<file path="src/rtl/net_pkg.sv">
// -----------------------------------------------------------------------------
// net_pkg
// Shared definitions for the mesh node interface: packet field positions and
// widths, the packed packet layout, a packet builder and a saturating counter
// increment helper.
//
// Packet layout (64 bits):
//   [63:61] dest_x  [60:58] dest_y  [57:55] src_x  [54:52] src_y
//   [51:36] timestamp               [35:0]  payload
// -----------------------------------------------------------------------------
package net_pkg;

  localparam int PKT_W       = 64;
  localparam int COORD_W     = 3;
  localparam int TS_W        = 16;
  localparam int PAYLOAD_W   = 36;
  localparam int CNT_W       = 32;

  localparam int DEST_X_LSB  = 61;
  localparam int DEST_Y_LSB  = 58;
  localparam int SRC_X_LSB   = 55;
  localparam int SRC_Y_LSB   = 52;
  localparam int TS_LSB      = 36;
  localparam int PAYLOAD_LSB = 0;

  // Field order matches the bit layout above, MSB first.
  typedef struct packed {
    logic [COORD_W-1:0]   dest_x;
    logic [COORD_W-1:0]   dest_y;
    logic [COORD_W-1:0]   src_x;
    logic [COORD_W-1:0]   src_y;
    logic [TS_W-1:0]      timestamp;
    logic [PAYLOAD_W-1:0] payload;
  } packet_t;

  function automatic packet_t build_packet(
    input logic [COORD_W-1:0]   dest_x,
    input logic [COORD_W-1:0]   dest_y,
    input logic [COORD_W-1:0]   src_x,
    input logic [COORD_W-1:0]   src_y,
    input logic [TS_W-1:0]      timestamp,
    input logic [PAYLOAD_W-1:0] payload
  );
    packet_t pkt;
    pkt.dest_x    = dest_x;
    pkt.dest_y    = dest_y;
    pkt.src_x     = src_x;
    pkt.src_y     = src_y;
    pkt.timestamp = timestamp;
    pkt.payload   = payload;
    return pkt;
  endfunction

  // Statistics counters stick at all-ones instead of wrapping.
  function automatic logic [CNT_W-1:0] sat_inc(input logic [CNT_W-1:0] value);
    return (value == '1) ? value : value + 1'b1;
  endfunction

endpackage

</file>
<file path="src/rtl/node_fifo.sv">
// -----------------------------------------------------------------------------
// node_fifo
// Synchronous FIFO with combinational head read. A push into a full FIFO is
// accepted only when a pop happens in the same cycle; a pop from an empty FIFO
// is ignored.
//
// Ports:
//   clk, reset         clock, synchronous active-high reset
//   i_push / i_data    write strobe and data
//   i_pop              consume the head entry
//   o_data             head entry (stale contents when empty)
//   o_full / o_empty   status flags from the registered occupancy
//   o_count            registered occupancy, 0..DEPTH
// -----------------------------------------------------------------------------
module node_fifo #(
  parameter int WIDTH = 64,
  parameter int DEPTH = 4
) (
  input  logic                     clk,
  input  logic                     reset,
  input  logic                     i_push,
  input  logic                     i_pop,
  input  logic [WIDTH-1:0]         i_data,
  output logic [WIDTH-1:0]         o_data,
  output logic                     o_full,
  output logic                     o_empty,
  output logic [$clog2(DEPTH):0]   o_count
);

  localparam int AW = $clog2(DEPTH);

  logic [WIDTH-1:0] r_mem [DEPTH];
  logic [AW-1:0]    r_wr_ptr;
  logic [AW-1:0]    r_rd_ptr;
  logic [AW:0]      r_count;

  logic             w_do_push;
  logic             w_do_pop;

  assign o_full    = (r_count == (AW+1)'(DEPTH));
  assign o_empty   = (r_count == '0);
  assign o_count   = r_count;
  assign o_data    = r_mem[r_rd_ptr];

  assign w_do_pop  = i_pop && !o_empty;
  assign w_do_push = i_push && (!o_full || w_do_pop);

  // NOTE: sequential state uses non-blocking assignments so every register
  // samples the pre-edge values, regardless of statement order.
  always_ff @(posedge clk) begin
    if (reset) begin
      r_wr_ptr <= '0;
      r_rd_ptr <= '0;
      r_count  <= '0;
    end else begin
      if (w_do_push) r_wr_ptr <= r_wr_ptr + 1'b1;
      if (w_do_pop)  r_rd_ptr <= r_rd_ptr + 1'b1;
      case ({w_do_push, w_do_pop})
        2'b10:   r_count <= r_count + 1'b1;
        2'b01:   r_count <= r_count - 1'b1;
        default: r_count <= r_count;
      endcase
    end
  end

  // NOTE: the storage array is deliberately left out of reset; the pointers
  // and count define validity, and an unreset array maps onto plain RAM.
  always_ff @(posedge clk) begin
    if (w_do_push) r_mem[r_wr_ptr] <= i_data;
  end

endmodule

</file>
<file path="src/rtl/mesh_node_interface.sv">
// -----------------------------------------------------------------------------
// mesh_node_interface
// Network interface between a local source/sink and router local port 4.
//
// Injection: source packets are stamped with this node's coordinates and the
// current cycle count, queued, and written to the router whenever the queue is
// non-empty and the router is not holding. Packets with an out-of-mesh
// destination are accepted and discarded (bad_dest_error).
//
// Ejection: router deliveries are queued; hold is raised toward the router
// once occupancy reaches EJ_DEPTH-HOLD_SLACK. Deliveries into a full queue
// without a simultaneous sink pop are dropped (overflow_error). The queue
// stores latency in place of the timestamp. Popping a packet addressed to a
// different node sets misroute_error but still delivers it.
//
// Ports:
//   clk, reset                           clock, synchronous active-high reset
//   src_valid/src_ready/src_dest_*/src_payload   local source handshake
//   nodeToNetworkData/WriteRequest       packet toward the router
//   networkToNodeHoldRequest             router stall
//   networkToNodeData/WriteRequest       packet from the router
//   nodeToNetworkHoldRequest             stall toward the router
//   sink_valid/sink_ready/sink_*         local sink handshake and fields
//   pkt_sent_count / pkt_recv_count      saturating packet counters
//   misroute/overflow/bad_dest_error     sticky error flags
// -----------------------------------------------------------------------------
module mesh_node_interface
  import net_pkg::*;
#(
  parameter int X_LOC      = 0,
  parameter int Y_LOC      = 0,
  parameter int X_NODES    = 3,
  parameter int Y_NODES    = 3,
  parameter int FIFO_WIDTH = 64,
  parameter int INJ_DEPTH  = 4,
  parameter int EJ_DEPTH   = 4,
  parameter int HOLD_SLACK = 1
) (
  input  logic                  clk,
  input  logic                  reset,
  input  logic                  src_valid,
  output logic                  src_ready,
  input  logic [2:0]            src_dest_x,
  input  logic [2:0]            src_dest_y,
  input  logic [35:0]           src_payload,
  output logic [FIFO_WIDTH-1:0] nodeToNetworkData,
  output logic                  nodeToNetworkWriteRequest,
  input  logic                  networkToNodeHoldRequest,
  input  logic [FIFO_WIDTH-1:0] networkToNodeData,
  input  logic                  networkToNodeWriteRequest,
  output logic                  nodeToNetworkHoldRequest,
  output logic                  sink_valid,
  input  logic                  sink_ready,
  output logic [2:0]            sink_src_x,
  output logic [2:0]            sink_src_y,
  output logic [35:0]           sink_payload,
  output logic [15:0]           sink_latency,
  output logic [31:0]           pkt_sent_count,
  output logic [31:0]           pkt_recv_count,
  output logic                  misroute_error,
  output logic                  overflow_error,
  output logic                  bad_dest_error
);

  localparam logic [COORD_W-1:0] L_X   = COORD_W'(X_LOC);
  localparam logic [COORD_W-1:0] L_Y   = COORD_W'(Y_LOC);
  localparam int                 EJ_CW = $clog2(EJ_DEPTH) + 1;

  logic [TS_W-1:0]  r_cycle_cnt;
  logic [CNT_W-1:0] r_sent_count;
  logic [CNT_W-1:0] r_recv_count;
  logic             r_misroute;
  logic             r_overflow;
  logic             r_bad_dest;

  // Injection side
  logic                          w_src_fire;
  logic                          w_dest_ok;
  logic                          w_inj_push;
  packet_t                       w_inj_pkt;
  packet_t                       w_inj_head;
  logic                          w_inj_full;
  logic                          w_inj_empty;
  logic [$clog2(INJ_DEPTH):0]    w_inj_count_unused;

  // Ejection side
  packet_t                       w_net_pkt;
  packet_t                       w_ej_in;
  packet_t                       w_ej_head;
  packet_t                       w_sink_pkt;
  logic                          w_ej_push;
  logic                          w_ej_drop;
  logic                          w_ej_full;
  logic                          w_ej_empty;
  logic [EJ_CW-1:0]              w_ej_count;
  logic                          w_sink_pop;
  logic                          w_misrouted;

  // ---------------------------------------------------------------------------
  // Injection
  // ---------------------------------------------------------------------------
  // Held low during reset so the source never sees a stale ready.
  assign src_ready  = !w_inj_full && !reset;
  assign w_src_fire = src_valid && src_ready;
  assign w_dest_ok  = ({1'b0, src_dest_x} < 4'(X_NODES)) &&
                      ({1'b0, src_dest_y} < 4'(Y_NODES));
  assign w_inj_push = w_src_fire && w_dest_ok;
  assign w_inj_pkt  = build_packet(src_dest_x, src_dest_y, L_X, L_Y,
                                   r_cycle_cnt, src_payload);

  node_fifo #(
    .WIDTH (PKT_W),
    .DEPTH (INJ_DEPTH)
  ) u_inj_fifo (
    .clk     (clk),
    .reset   (reset),
    .i_push  (w_inj_push),
    .i_pop   (nodeToNetworkWriteRequest),
    .i_data  (w_inj_pkt),
    .o_data  (w_inj_head),
    .o_full  (w_inj_full),
    .o_empty (w_inj_empty),
    .o_count (w_inj_count_unused)
  );

  assign nodeToNetworkWriteRequest = !w_inj_empty && !networkToNodeHoldRequest;
  assign nodeToNetworkData         = w_inj_empty ? '0 : w_inj_head;

  // ---------------------------------------------------------------------------
  // Ejection
  // ---------------------------------------------------------------------------
  assign w_net_pkt  = packet_t'(networkToNodeData);
  assign w_sink_pop = sink_valid && sink_ready;
  // A full queue still takes a delivery when the sink frees a slot this cycle.
  assign w_ej_push  = networkToNodeWriteRequest && (!w_ej_full || w_sink_pop);
  assign w_ej_drop  = networkToNodeWriteRequest && w_ej_full && !w_sink_pop;

  // NOTE: combinational blocks assign a full default first so no path leaves
  // a variable unassigned, which would otherwise infer a latch.
  always_comb begin
    w_ej_in           = w_net_pkt;
    // Latency replaces the timestamp; modular subtraction handles wrap.
    w_ej_in.timestamp = r_cycle_cnt - w_net_pkt.timestamp;
  end

  node_fifo #(
    .WIDTH (PKT_W),
    .DEPTH (EJ_DEPTH)
  ) u_ej_fifo (
    .clk     (clk),
    .reset   (reset),
    .i_push  (w_ej_push),
    .i_pop   (w_sink_pop),
    .i_data  (w_ej_in),
    .o_data  (w_ej_head),
    .o_full  (w_ej_full),
    .o_empty (w_ej_empty),
    .o_count (w_ej_count)
  );

  assign nodeToNetworkHoldRequest = (w_ej_count >= EJ_CW'(EJ_DEPTH - HOLD_SLACK));

  // Sink fields read as zero while the queue is empty.
  always_comb begin
    w_sink_pkt = '0;
    if (!w_ej_empty) w_sink_pkt = w_ej_head;
  end

  assign sink_valid   = !w_ej_empty;
  assign sink_src_x   = w_sink_pkt.src_x;
  assign sink_src_y   = w_sink_pkt.src_y;
  assign sink_payload = w_sink_pkt.payload;
  assign sink_latency = w_sink_pkt.timestamp;
  assign w_misrouted  = (w_sink_pkt.dest_x != L_X) || (w_sink_pkt.dest_y != L_Y);

  // ---------------------------------------------------------------------------
  // Cycle counter, statistics and sticky flags
  // ---------------------------------------------------------------------------
  always_ff @(posedge clk) begin
    if (reset) begin
      r_cycle_cnt  <= '0;
      r_sent_count <= '0;
      r_recv_count <= '0;
      r_misroute   <= 1'b0;
      r_overflow   <= 1'b0;
      r_bad_dest   <= 1'b0;
    end else begin
      r_cycle_cnt <= r_cycle_cnt + 1'b1;
      if (nodeToNetworkWriteRequest) r_sent_count <= sat_inc(r_sent_count);
      if (w_sink_pop)                r_recv_count <= sat_inc(r_recv_count);
      if (w_sink_pop && w_misrouted) r_misroute   <= 1'b1;
      if (w_ej_drop)                 r_overflow   <= 1'b1;
      if (w_src_fire && !w_dest_ok)  r_bad_dest   <= 1'b1;
    end
  end

  assign pkt_sent_count = r_sent_count;
  assign pkt_recv_count = r_recv_count;
  assign misroute_error = r_misroute;
  assign overflow_error = r_overflow;
  assign bad_dest_error = r_bad_dest;

endmodule

</file>
<file path="config.mk">
export PLATFORM = asap7
export DESIGN_NAME = mesh_node_interface
export DESIGN_NICKNAME = d
export VERILOG_FILES = /design/src/rtl/net_pkg.sv /design/src/rtl/node_fifo.sv /design/src/rtl/mesh_node_interface.sv
export SDC_FILE = /design/constraint.sdc
export NUM_CORES = 1
export LEC_CHECK = 0
export BUFFER_PORTS_ARGS = -buffer_cell BUFx2_ASAP7_75t_R
export CORE_AREA = 1.5 1.5 31.4 31.6
export CORNER = BC
export CTS_BUF_LIST = BUFx4_ASAP7_75t_R
export CTS_CLUSTER_SIZE = 25
export DETAILED_ROUTE_END_ITERATION = 16
export DIE_AREA = 0 0 32.9 33.1
export PLACE_DENSITY = 0.66
export REMOVE_ABC_BUFFERS = 1
export SYNTH_ARGS = -nofsm -noshare
export SYNTH_HDL_FRONTEND = slang
export SYNTH_SLANG_ARGS = --single-unit
</file>
<file path="constraint.sdc">
# times in ps, capacitances in fF
create_clock -name clk -period 810 [get_ports clk]
set_clock_uncertainty 5 [all_clocks]
set_input_delay 243 -clock clk [delete_from_list [all_inputs] [get_ports clk]]
set_output_delay 243 -clock clk [all_outputs]
set_load 0.5 [all_outputs]
</file>
### Word-level counts from Yosys, hierarchy flattened

Memories as Yosys holds them, arrays and structs flattened. A register that Yosys moved wholly into a read port is not among the register bits.
Cells that the tools add are included.

* bits in registers: 97
* bits in latches: 0
* bits in writable memories: 488
* bits in read-only memories: 0
* input bits: 112
* word-level logic and storage cells: 86
* memories: 2

* add/subtract/negate cells: 12
* $mul: 0
* divide/modulo/power cells: 0
* $lt $le $gt $ge: 3
* equality and inequality tests: 8
* shifts and indexed selects: 0
* mux-type cells: 12
* bitwise gates (word level): 2
* reduce and logical (&&, ||, !) cells: 35

Memories
* u_ej_fifo.r_mem: words 4, bits a word 64, read ports 1, clocked after memory_dff 1, wr ports 1, RTL line node_fifo.sv:32 `logic [WIDTH-1:0] r_mem [DEPTH];`
* u_inj_fifo.r_mem: words 4, bits a word 58, read ports 1, clocked after memory_dff 1, wr ports 1, RTL line node_fifo.sv:32

Operators with widths (number)
* $mux 64: 2
* $add 32x1->32 const B: 2
* $eq 32x32->1 const B: 2
* $add 16x1->16 const B: 1
* $sub 16x16->16: 1
* $logic_and 1x1->1: 15
* $pmux 3 s2: 2
* $add 2x1->2 const B: 4
* $logic_not 1->1: 8
* $mux 2: 4
* $add 3x1->3 const B: 2
* $eq 3x3->1 const B: 2
* $logic_not 3->1: 2
* $lt 3x2->1 const B: 2
* $reduce_bool 3->1: 2
* $sub 3x1->3 const B: 2
* $eq 2x1->1 const B: 2
* $eq 2x2->1 const B: 2
* $logic_or 1x1->1: 4
* $mux 1: 4
* $reduce_and 2->1: 2
* $reduce_bool 2->1: 2
* $ge 3x2->1 const B: 1
* $not 1->1: 2

### Depth between registers and ports, before layout

Gate-level depths: netlist of the first run.

* depth in word-level cells: 8
* mapped depth: 10
* mapped depth without buffers: 8

### Modules after synthesis

From an unflattened synthesis of the first run, not the netlist that was laid out.

* cell total of the unflattened synthesis: 3714
* area total of the unflattened synthesis: 458.526 µm²

By module, submodules not included
* node_fifo: instances 2, cells an instance 1481, area each 185.647 µm², sequential area each 77.274 µm²
* mesh_node_interface: instances 1, cells an instance 752, area each 87.232 µm², sequential area each 24.203 µm²

### Worst setup path after synthesis of the first run

Ideal clock, no wire load.

* kind: input to output
* start: input port reset
* end: output port src_ready
* arrival: 340.4 ps
* data required time: 562.0 ps
* setup slack: 221.6 ps
* cell stages on the path: 5
* path through: BUFx2 -> INVx1 -> BUFx2 -> BUFx2 -> OA21x2

* longest elaborated chain between the ends: 2

RTL lines
* start: declaration: RTL line mesh_node_interface.sv:40 `input logic reset,`
* $logic_not 1->1: RTL line mesh_node_interface.sv:103 `assign src_ready = !w_inj_full && !reset;`
* $logic_and 1x1->1: RTL line mesh_node_interface.sv:103
* end: declaration: RTL line mesh_node_interface.sv:42 `output logic src_ready,`

Every way passes these cells.

==> impl_metrics.tcl, run 1 <==
set metrics [dict create \
    status "finished, final reports clean" \
    cp_num_buf_inv 4 \
    nNetsFinal 3514 \
    htree_levels 3 \
    fin_ws_ps 181 \
    reg2reg_to "u_ej_fifo.r_mem[1][20]" \
    drive_gt1_frac 0.392 \
    fin_crit_ps 629 \
    regArea_um2 172 \
    critical_path.slowest_cell "INVx1" \
    synth_compound_area_frac 0.238 \
    num_rows 111 \
    irDropWorstVdd_uv 1700 \
    clk_latency_ps 84 \
    fmax_ghz 1.59 \
    cts_root_buffer "BUFx4" \
    io_buffers 298 \
    placedInstanceArea_um2 423 \
    required_ps 562 \
    async_flop_share 0 \
    vias_per_cell 7.21 \
    grt_use_total 0.0913 \
    synth.distinct_cells 43 \
    die_w_um 32.9 \
    avgSynthCellArea_um2 0.127 \
    synth_area_leaders "DFFHQNx1, AO21x1, NAND2x1" \
    min_path_type "reg2reg" \
    relSlewSlack 0.206 \
    crit_family "buffers and inverters" \
    start_kind "register" \
    grt_max_degree 87 \
    cts_buffer_depth 3 \
    hold_slack_ps 31.4 \
    fp.dieArea_um2 1090 \
    synth_comb_area_leader "compound AO/OA/AOI/OAI gates" \
    p_leak_nw 290 \
    nFillCells 4860 \
    synth-simple-area-share 0.229 \
    die_h_um 33.1 \
    hpwl_um 5370 \
    ant_nets 0 \
    cp_common_cell "BUFx3" \
    core_um2 895 \
    hold_buffers 0 \
    drcViolationCount 0 \
    worst_pin_slew_ps 254 \
    cts-resized-gates 0 \
    num_io_pins 305 \
    wire_per_inst_um 2.25 \
    max_cap_violations 0 \
    ys_ff_latch 589 \
    crit_arrival_ps 381 \
    cts.sinks 589 \
    synth_top_area_frac 0.421 \
    synth_most_common_cell "DFFHQNx1" \
    r2r_setup_slack_ps 483 \
    worst-setup-path-type "reg2out" \
    final-setup-viol-count 0 \
    synth_seq_area_share 0.421 \
    cts_inserted_buffers 102 \
    wl_um 8430 \
    dp_slack_ps 201 \
    max_stage_delay_ps 79 \
    grt_pass1_wl_um 13000 \
    area_delta_synth_final_pct 7.78 \
    drtPass1Iterations 4 \
    grt_pass1_vias 24800 \
    end_kind "primary output" \
    overflow 0 \
    clk_pin_slew_worst_paths_ps 13 \
    place_congestion 0.545 \
    finalPower_mw 3.08 \
    post-route-util 0.492 \
    drv_slew 0 \
    synth_commonest_cells "DFFHQNx1, AO21x1, NAND2x1" \
    dp.cells 3575 \
    final_cells 3741 \
    tns_ps 0 \
    synth_flop_cell "DFFHQNx1" \
    synth_fa_ha_area_frac 0.00275 \
    fin_crit_sh 0.777 \
    yosys_warnings 1 \
    path_depth 6 \
    multi_input_area_um2 205 \
    hp-start "overflow_error" \
    tritoncts "done" \
    power_density_nw_per_um2 6990 \
    hold_viol_final 0 \
    diodes 0 \
    crit_chain "BUFx3 > INVx1 > BUFx3 > OA211x2 > OA21x2 > BUFx2" \
    crit_end "nodeToNetworkData[17]" \
    reg2reg_depth 6 \
    grt_setup_unrepaired "no" \
    drt_iter0_drc 549 \
    num_vias 27000 \
    syn_area_um2 408 \
    critPathMaxFanout 59 \
    start_util 0.456 \
    synthCells 3210 \
    fin_area_um2 440 \
    synth-xor-area-share 0.0308 \
    reg2reg_from "u_ej_fifo.o_count[1]" \
    yosys.area.top_type "DFFHQNx1" \
    postCtsSetupBuffers 0 \
    hold_depth 1 \
]
## per-layer routing
| layer | wire length (µm) | part of all wire | vias to the layer above | GRT usage |
|---|---|---|---|---|
| M7 | 0 | 0 | - | 0 |
| M6 | 0 | 0 | 0 | 0 |
| M5 | 328 | 0.039 | 0 | 0.0274 |
| M4 | 740 | 0.088 | 287 | 0.0280 |
| M3 | 3890 | 0.46 | 1138 | 0.179 |
| M2 | 3480 | 0.41 | 14500 | 0.213 |
| M1 | - | - | 11000 | - |
## sequential cells by signal, indices dropped and copies added, names as in the netlist, 3 cells and up, named ones only
register and count:
r_cycle_cnt 16, u_inj_fifo.o_count 3, u_ej_fifo.o_count 3, u_ej_fifo.r_mem 256, u_inj_fifo.r_mem 232, pkt_sent_count 32
pkt_recv_count 32
## where the power goes
part | leakage [nW] | internal [mW] | total [mW] | switching [mW]
clock network | 12.3 | 0.457 | 0.857 | 0.399
registers | 91.7 | 1.44 | 1.56 | 0.127
logic | 186 | 0.390 | 0.657 | 0.266
total | 290 | 2.28 | 3.08 | 0.793
## layout make-up
type | count | share of cell area
Clock buffer | 156 | 0.0362
Clock inverter | 10 | 0.00156
Inverter | 324 | 0.0323
Multi-Input combinational cell | 2054 | 0.465
Sequential cell | 589 | 0.391
Tap cell | 278 | 0.0184
Tie cell | 6 | 0.000597
Timing Repair Buffer | 324 | 0.0554
## layout by cell type, fill, tap and decap left out, types with 53 or more instances in the layout
cell / Yosys / layout
OA211x2: 249 / 249
NAND2x1: 337 / 337
NOR2x1: 211 / 211
AOI21x1: 53 / 53
AO21x1: 374 / 374
DFFHQNx1: 589 / 587
OA21x2: 205 / 205
AND2x2: 273 / 273
INVx1: 324 / 323
XNOR2x2: 53 / 53
BUFx2: 228 / 298
BUFx4: 0 / 156
## worst min path at each step
stage	slack, ps	to
final	31	overflow_error
after floorplan	30	misroute_error
after global routing	33	overflow_error
after detailed placement	32	overflow_error
after CTS	32	overflow_error
after global placement	32	overflow_error
## cells by family (layout without fill, tap and decap cells)
group,after synthesis,count (layout)
adder cells (fa/ha/maj),8,8
other,1,6
AO/OA/AOI/OAI,933,933
XOR/XNOR,78,78
flip-flops,589,589
AND/OR/NAND/NOR,1035,1035
buffers and inverters,566,814
Note: power is estimated with default switching activity, not from simulation.
==> run 2: changes to the inputs <==
- clock period: 810 -> 650 ps (I/O delays scaled with it)
==> run 2 against run 1 <==
First-iteration DRC count increased by 1.6%. Largest power group unchanged. Setup slack lost 62 ps. Hold slack hardly changed. Flip-flop and latch count unchanged. Final cell count grew 0.56%. Via count grew 1.3%. Design area is 0.43% higher.
==> impl_metrics.tcl, run 2 (same netlist as run 1, synthesis figures left out) <==
set metrics [dict create \
    pwr-share-seq 0.507 \
    num_vias 27300 \
    wl_um 8550 \
    largest_reg_flops 256 \
    required_ps 450 \
    relSlewSlack 0.304 \
    intPower_mw 2.84 \
    fp.dieArea_um2 1090 \
    start_util 0.456 \
    io_buffers 298 \
    drv_slew 0 \
    layout_common_cells "DFFHQNx1, AO21x1, NAND2x1" \
    cts_root_buffer "BUFx4" \
    p_leak_nw 292 \
    cts_inserted_buffers 101 \
    grt_use_total 0.0918 \
    clk_latency_ps 83 \
    switching_power_uw 999 \
    nFillCells 4772 \
    critical_path.slowest_cell "DFFHQNx3" \
    worst-setup-path-type "reg2out" \
    critPathMaxFanout 65 \
    r2r_setup_slack_ps 333 \
    final-setup-viol-count 0 \
    hold_viol_final 0 \
    place_congestion 0.545 \
    grt_max_degree 79 \
    fin_crit_ps 531 \
    fin_crit_sh 0.817 \
    final_common_cell "DFFHQNx1" \
    overflow 0 \
    reg2reg_from "u_ej_fifo.o_count[0]" \
    max_stage_delay_ps 94 \
    drt_iter0_drc 558 \
    cts.sinks 589 \
    die_h_um 33.1 \
    hold_slack_ps 31.5 \
    grt_setup_unrepaired "no" \
    irDropWorstVdd_uv 2260 \
    clk_pin_slew_worst_paths_ps 14 \
    drtPass1Iterations 4 \
    die_w_um 32.9 \
    area_delta_synth_final_pct 8.25 \
    nNetsFinal 3529 \
    core_um2 895 \
    clock_power_share 0.279 \
    tritoncts "done" \
    p_comb_frac 0.214 \
    ant_nets 0 \
    grt_pass1_vias 24500 \
    crit_end "nodeToNetworkData[11]" \
    num_rows 111 \
    worst_pin_slew_ps 223 \
    end_kind "primary output" \
    hold_buffers 0 \
    reg2reg_depth 6 \
    diodes 0 \
    reg2reg_to "u_ej_fifo.r_mem[1][30]" \
    top_register "u_ej_fifo.r_mem" \
    vias_per_cell 7.26 \
    max_cap_violations 0 \
    reg_top3 "u_ej_fifo.r_mem (256), u_inj_fifo.r_mem (232)" \
    cts_buffer_depth 3 \
    wire_per_inst_um 2.27 \
    hpwl_um 5560 \
    num_io_pins 305 \
    power_density_nw_per_um2 8700 \
    crit_chain "BUFx6f > OA211x2 > OA21x2 > BUFx2" \
    start_kind "register" \
    min_path_type "reg2reg" \
    drcViolationCount 0 \
    crit_arrival_ps 331 \
    postCtsSetupBuffers 0 \
    post-route-util 0.494 \
    p_sw_frac 0.260 \
    status "finished, final reports clean" \
    cts-resized-gates 0 \
    grt_pass1_wl_um 13100 \
    htree_levels 3 \
    drive_gt1_frac 0.396 \
    fmax_ghz 1.88 \
]
-- run 2: cell count changes in the layout (fill, tap and decap cells not counted) --
| cell | delta |
|---|---|
| BUFx3 | +11 |
| BUFx6f | +5 |
| INVx2 | +7 |
| BUFx4 | -2 |
-- run 2: stage by stage --
stage | setup slack (ps) | power (mW) | setup TNS [ps] | instance area, µm² | instances
after CTS | 123 | 3.86 | 0 | 442 | 3762
final | 119 | 3.84 | 0 | 442 | 3762
after global placement | 150 | 2.81 | 0 | 425 | 3591
after floorplan | -194 | 2.71 | -27139 | 390 | 2973
after global routing | 111 | 3.97 | 0 | 442 | 3762
after detailed placement | 149 | 2.81 | 0 | 425 | 3591
-- run 2: area by class of cell --
cell class                 instances  area [µm²]  share of cell area
inverter                         324        14.2              0.0321
timing repair buffer             340        26.0              0.0589
tap                              278        8.11              0.0183
clock inverter                    17        1.09             0.00248
clock buffer                     154        15.7              0.0356
tie                                6       0.262            0.000594
sequential                       589         172               0.389
multi-input combinational       2054         205               0.463
-- run 2: power groups by stage --
stage	Sequential [mW]	Combinational, mW	Clock (mW)
floorplan	1.99	0.717	0
global placement	1.99	0.814	0
detailed placement	1.99	0.819	0
CTS	1.95	0.824	1.09
global route	1.96	0.865	1.14
finish	1.95	0.820	1.07
-- run 2: worst min-delay path by stage --
stage          depth (start not counted)           start        endpoint  slack (ps)
6_report                               1  misroute_error  misroute_error          31
2_1_floorplan                          1  misroute_error  misroute_error          30
5_1_grt                                1  misroute_error  misroute_error          32
4_1_cts                                1  misroute_error  misroute_error          32
3_5_place_dp                           1  misroute_error  misroute_error          31
3_3_place_gp                           1  misroute_error  misroute_error          31
-- run 2: routing by layer --
layer  GRT usage  up-vias  wire length [µm]
M4        0.0289      282               758
M3         0.178     1151              3940
M6             0        0                 0
M1             -    11000                 -
M2         0.218    14900              3560
M5        0.0248        2               301
M7             0        -                 0
-- run 2: critical path, delay by kind of cell, from the launching register on --
| family | cells | cell delay (ps) |
|---|---|---|
| AO/OA/AOI/OAI | 2 | 64 |
| buffers and inverters | 2 | 52 |
| flip-flops | 1 | 94 |
==> run 3: changes to the inputs <==
- PLACE_DENSITY: 0.66 -> 0.69
- clock period: 650 -> 450 ps (I/O delays scaled with it)
==> run 3 against run 2 <==
Via count grew 0.27%. Final cell count up 0.61%. Sequential share of layout area decreased by 0.30 points. Combinational power up 45%. Utilization increased by 0.38 points. Power rose by 45%. Critical path type unchanged.
==> impl_metrics.tcl, run 3 (same netlist as run 1, synthesis figures left out) <==
set metrics [dict create \
    status "finished, final reports clean" \
    wl_m2_um 3470 \
    drtPass1Iterations 4 \
    irDropWorstVdd_uv 3160 \
    critical_path.slowest_cell "DFFHQNx3" \
    drive_gt1_frac 0.400 \
    drv_slew 0 \
    diodes 0 \
    fp.dieArea_um2 1090 \
    grt_pass1_vias 24700 \
    layout_common_cells "DFFHQNx1, AO21x1, NAND2x1" \
    dp.cells 3610 \
    worst-setup-path-type "reg2out" \
    fin_crit_ps 433 \
    grt_max_degree 82 \
    required_ps 310 \
    ant_nets 0 \
    overflow 0 \
    drt_iter0_drc 480 \
    cts_root_buffer "BUFx4" \
    route.m4.wl_um 976 \
    tritoncts "done" \
    max_stage_delay_ps 57 \
    clk_latency_ps 82 \
    cts_inserted_buffers 102 \
    area_delta_synth_final_pct 9.09 \
    critPathMaxFanout 48 \
    grt_pass1_wl_um 13100 \
    num_rows 111 \
    die_h_um 33.1 \
    fin_area_um2 445 \
    wl_um 8580 \
    core_um2 895 \
    hold_viol_final 0 \
    die_w_um 32.9 \
    final_common_cell "DFFHQNx1" \
    vias_per_cell 7.24 \
    crit_arrival_ps 293 \
    max_cap_violations 0 \
    num_io_pins 305 \
    cts_buffer_depth 3 \
    worst_pin_slew_ps 143 \
    final-setup-viol-count 0 \
    reg_top3 "u_ej_fifo.r_mem (256), u_inj_fifo.r_mem (232)" \
    htree_levels 3 \
    relSlewSlack 0.553 \
    num_vias 27400 \
    grt_setup_unrepaired "no" \
    finalPower_mw 5.57 \
    nFillCells 4677 \
    fin_crit_sh 0.962 \
    end_kind "primary output" \
    wire_per_inst_um 2.27 \
    top_register "u_ej_fifo.r_mem" \
    nNetsFinal 3553 \
    start_util 0.456 \
    largest_reg_flops 256 \
    power_density_nw_per_um2 12500 \
    grt_use_total 0.0919 \
    place_congestion 0.553 \
    drcViolationCount 0 \
    fmax_ghz 2.31 \
    fin_ws_ps 17.1 \
    min_path_type "reg2reg" \
    hpwl_um 5760 \
    p_leak_nw 298 \
    cts.sinks 589 \
    start_kind "register" \
    clk_pin_slew_worst_paths_ps 14 \
    crit_chain "BUFx4 > OA211x2 > OA21x2 > BUFx2" \
    hold_buffers 0 \
    dp_slack_ps 89.6 \
    final_cells 3785 \
    m3_wirelength_um 3830 \
    io_buffers 298 \
    post-route-util 0.497 \
    placedInstanceArea_um2 428 \
]
run 3: changes by cell type in the layout (fill, tap and decap cells not counted), sizes merged:
| cell | delta |
|---|---|
| INV | -2 |
| BUF | +25 |
run 3: where the power goes:
| group | total, mW | switching [mW] | internal, mW |
|---|---|---|---|
| Sequential | 2.81 | 0.229 | 2.59 |
| Combinational | 1.19 | 0.486 | 0.706 |
| Clock | 1.56 | 0.734 | 0.829 |
run 3: routing by layer:
metal	up-vias	part of all wire	GRT usage
M6	2	0	0
M7	-	0	0
M1	11100	-	-
M4	304	0.11	0.0409
M2	14700	0.40	0.214
M3	1278	0.45	0.173
M5	2	0.035	0.0232
run 3: final cells by class:
class | instances | area [µm²] | area share
clock inverter | 15 | 1.05 | 0.00236
tap | 278 | 8.11 | 0.0182
clock buffer | 156 | 15.9 | 0.0358
multi-input combinational | 2054 | 205 | 0.459
sequential | 589 | 172 | 0.386
tie | 6 | 0.262 | 0.000590
inverter | 324 | 14.2 | 0.0319
timing repair buffer | 363 | 29.3 | 0.0658
run 3: path summary, 6_finish.rpt:
kind	from	end	slack, ps	depth (start not counted)
setup / recovery	register	sink_payload[18]	17	4
hold / removal	misroute_error	misroute_error	32	1
setup reg to reg	u_ej_fifo.o_count[0]	u_ej_fifo.r_mem[1][11]	158	6
hold reg to reg	misroute_error	misroute_error	32	1
run 3: per-stage QoR:
step           hold WS (ps)  setup TNS [ps]
6_report               32.0               0
4_1_cts                32.1               0
3_5_place_dp           31.7               0
5_1_grt                33.4               0
2_1_floorplan          30.0          -78401
3_3_place_gp           31.3               0
run 3: what timing repair did:
item / 4_1_cts / 5_1_grt
resized for setup: 0 / 1
setup buffers: 0 / 4
endpoints found under the setup margin: 0 / 10
run 3: worst max-delay path: cells and delay by family (launching register included):
family          cells  cell delay, ps
buf+inv             2              48
compound gates      2              66
flops               1              57
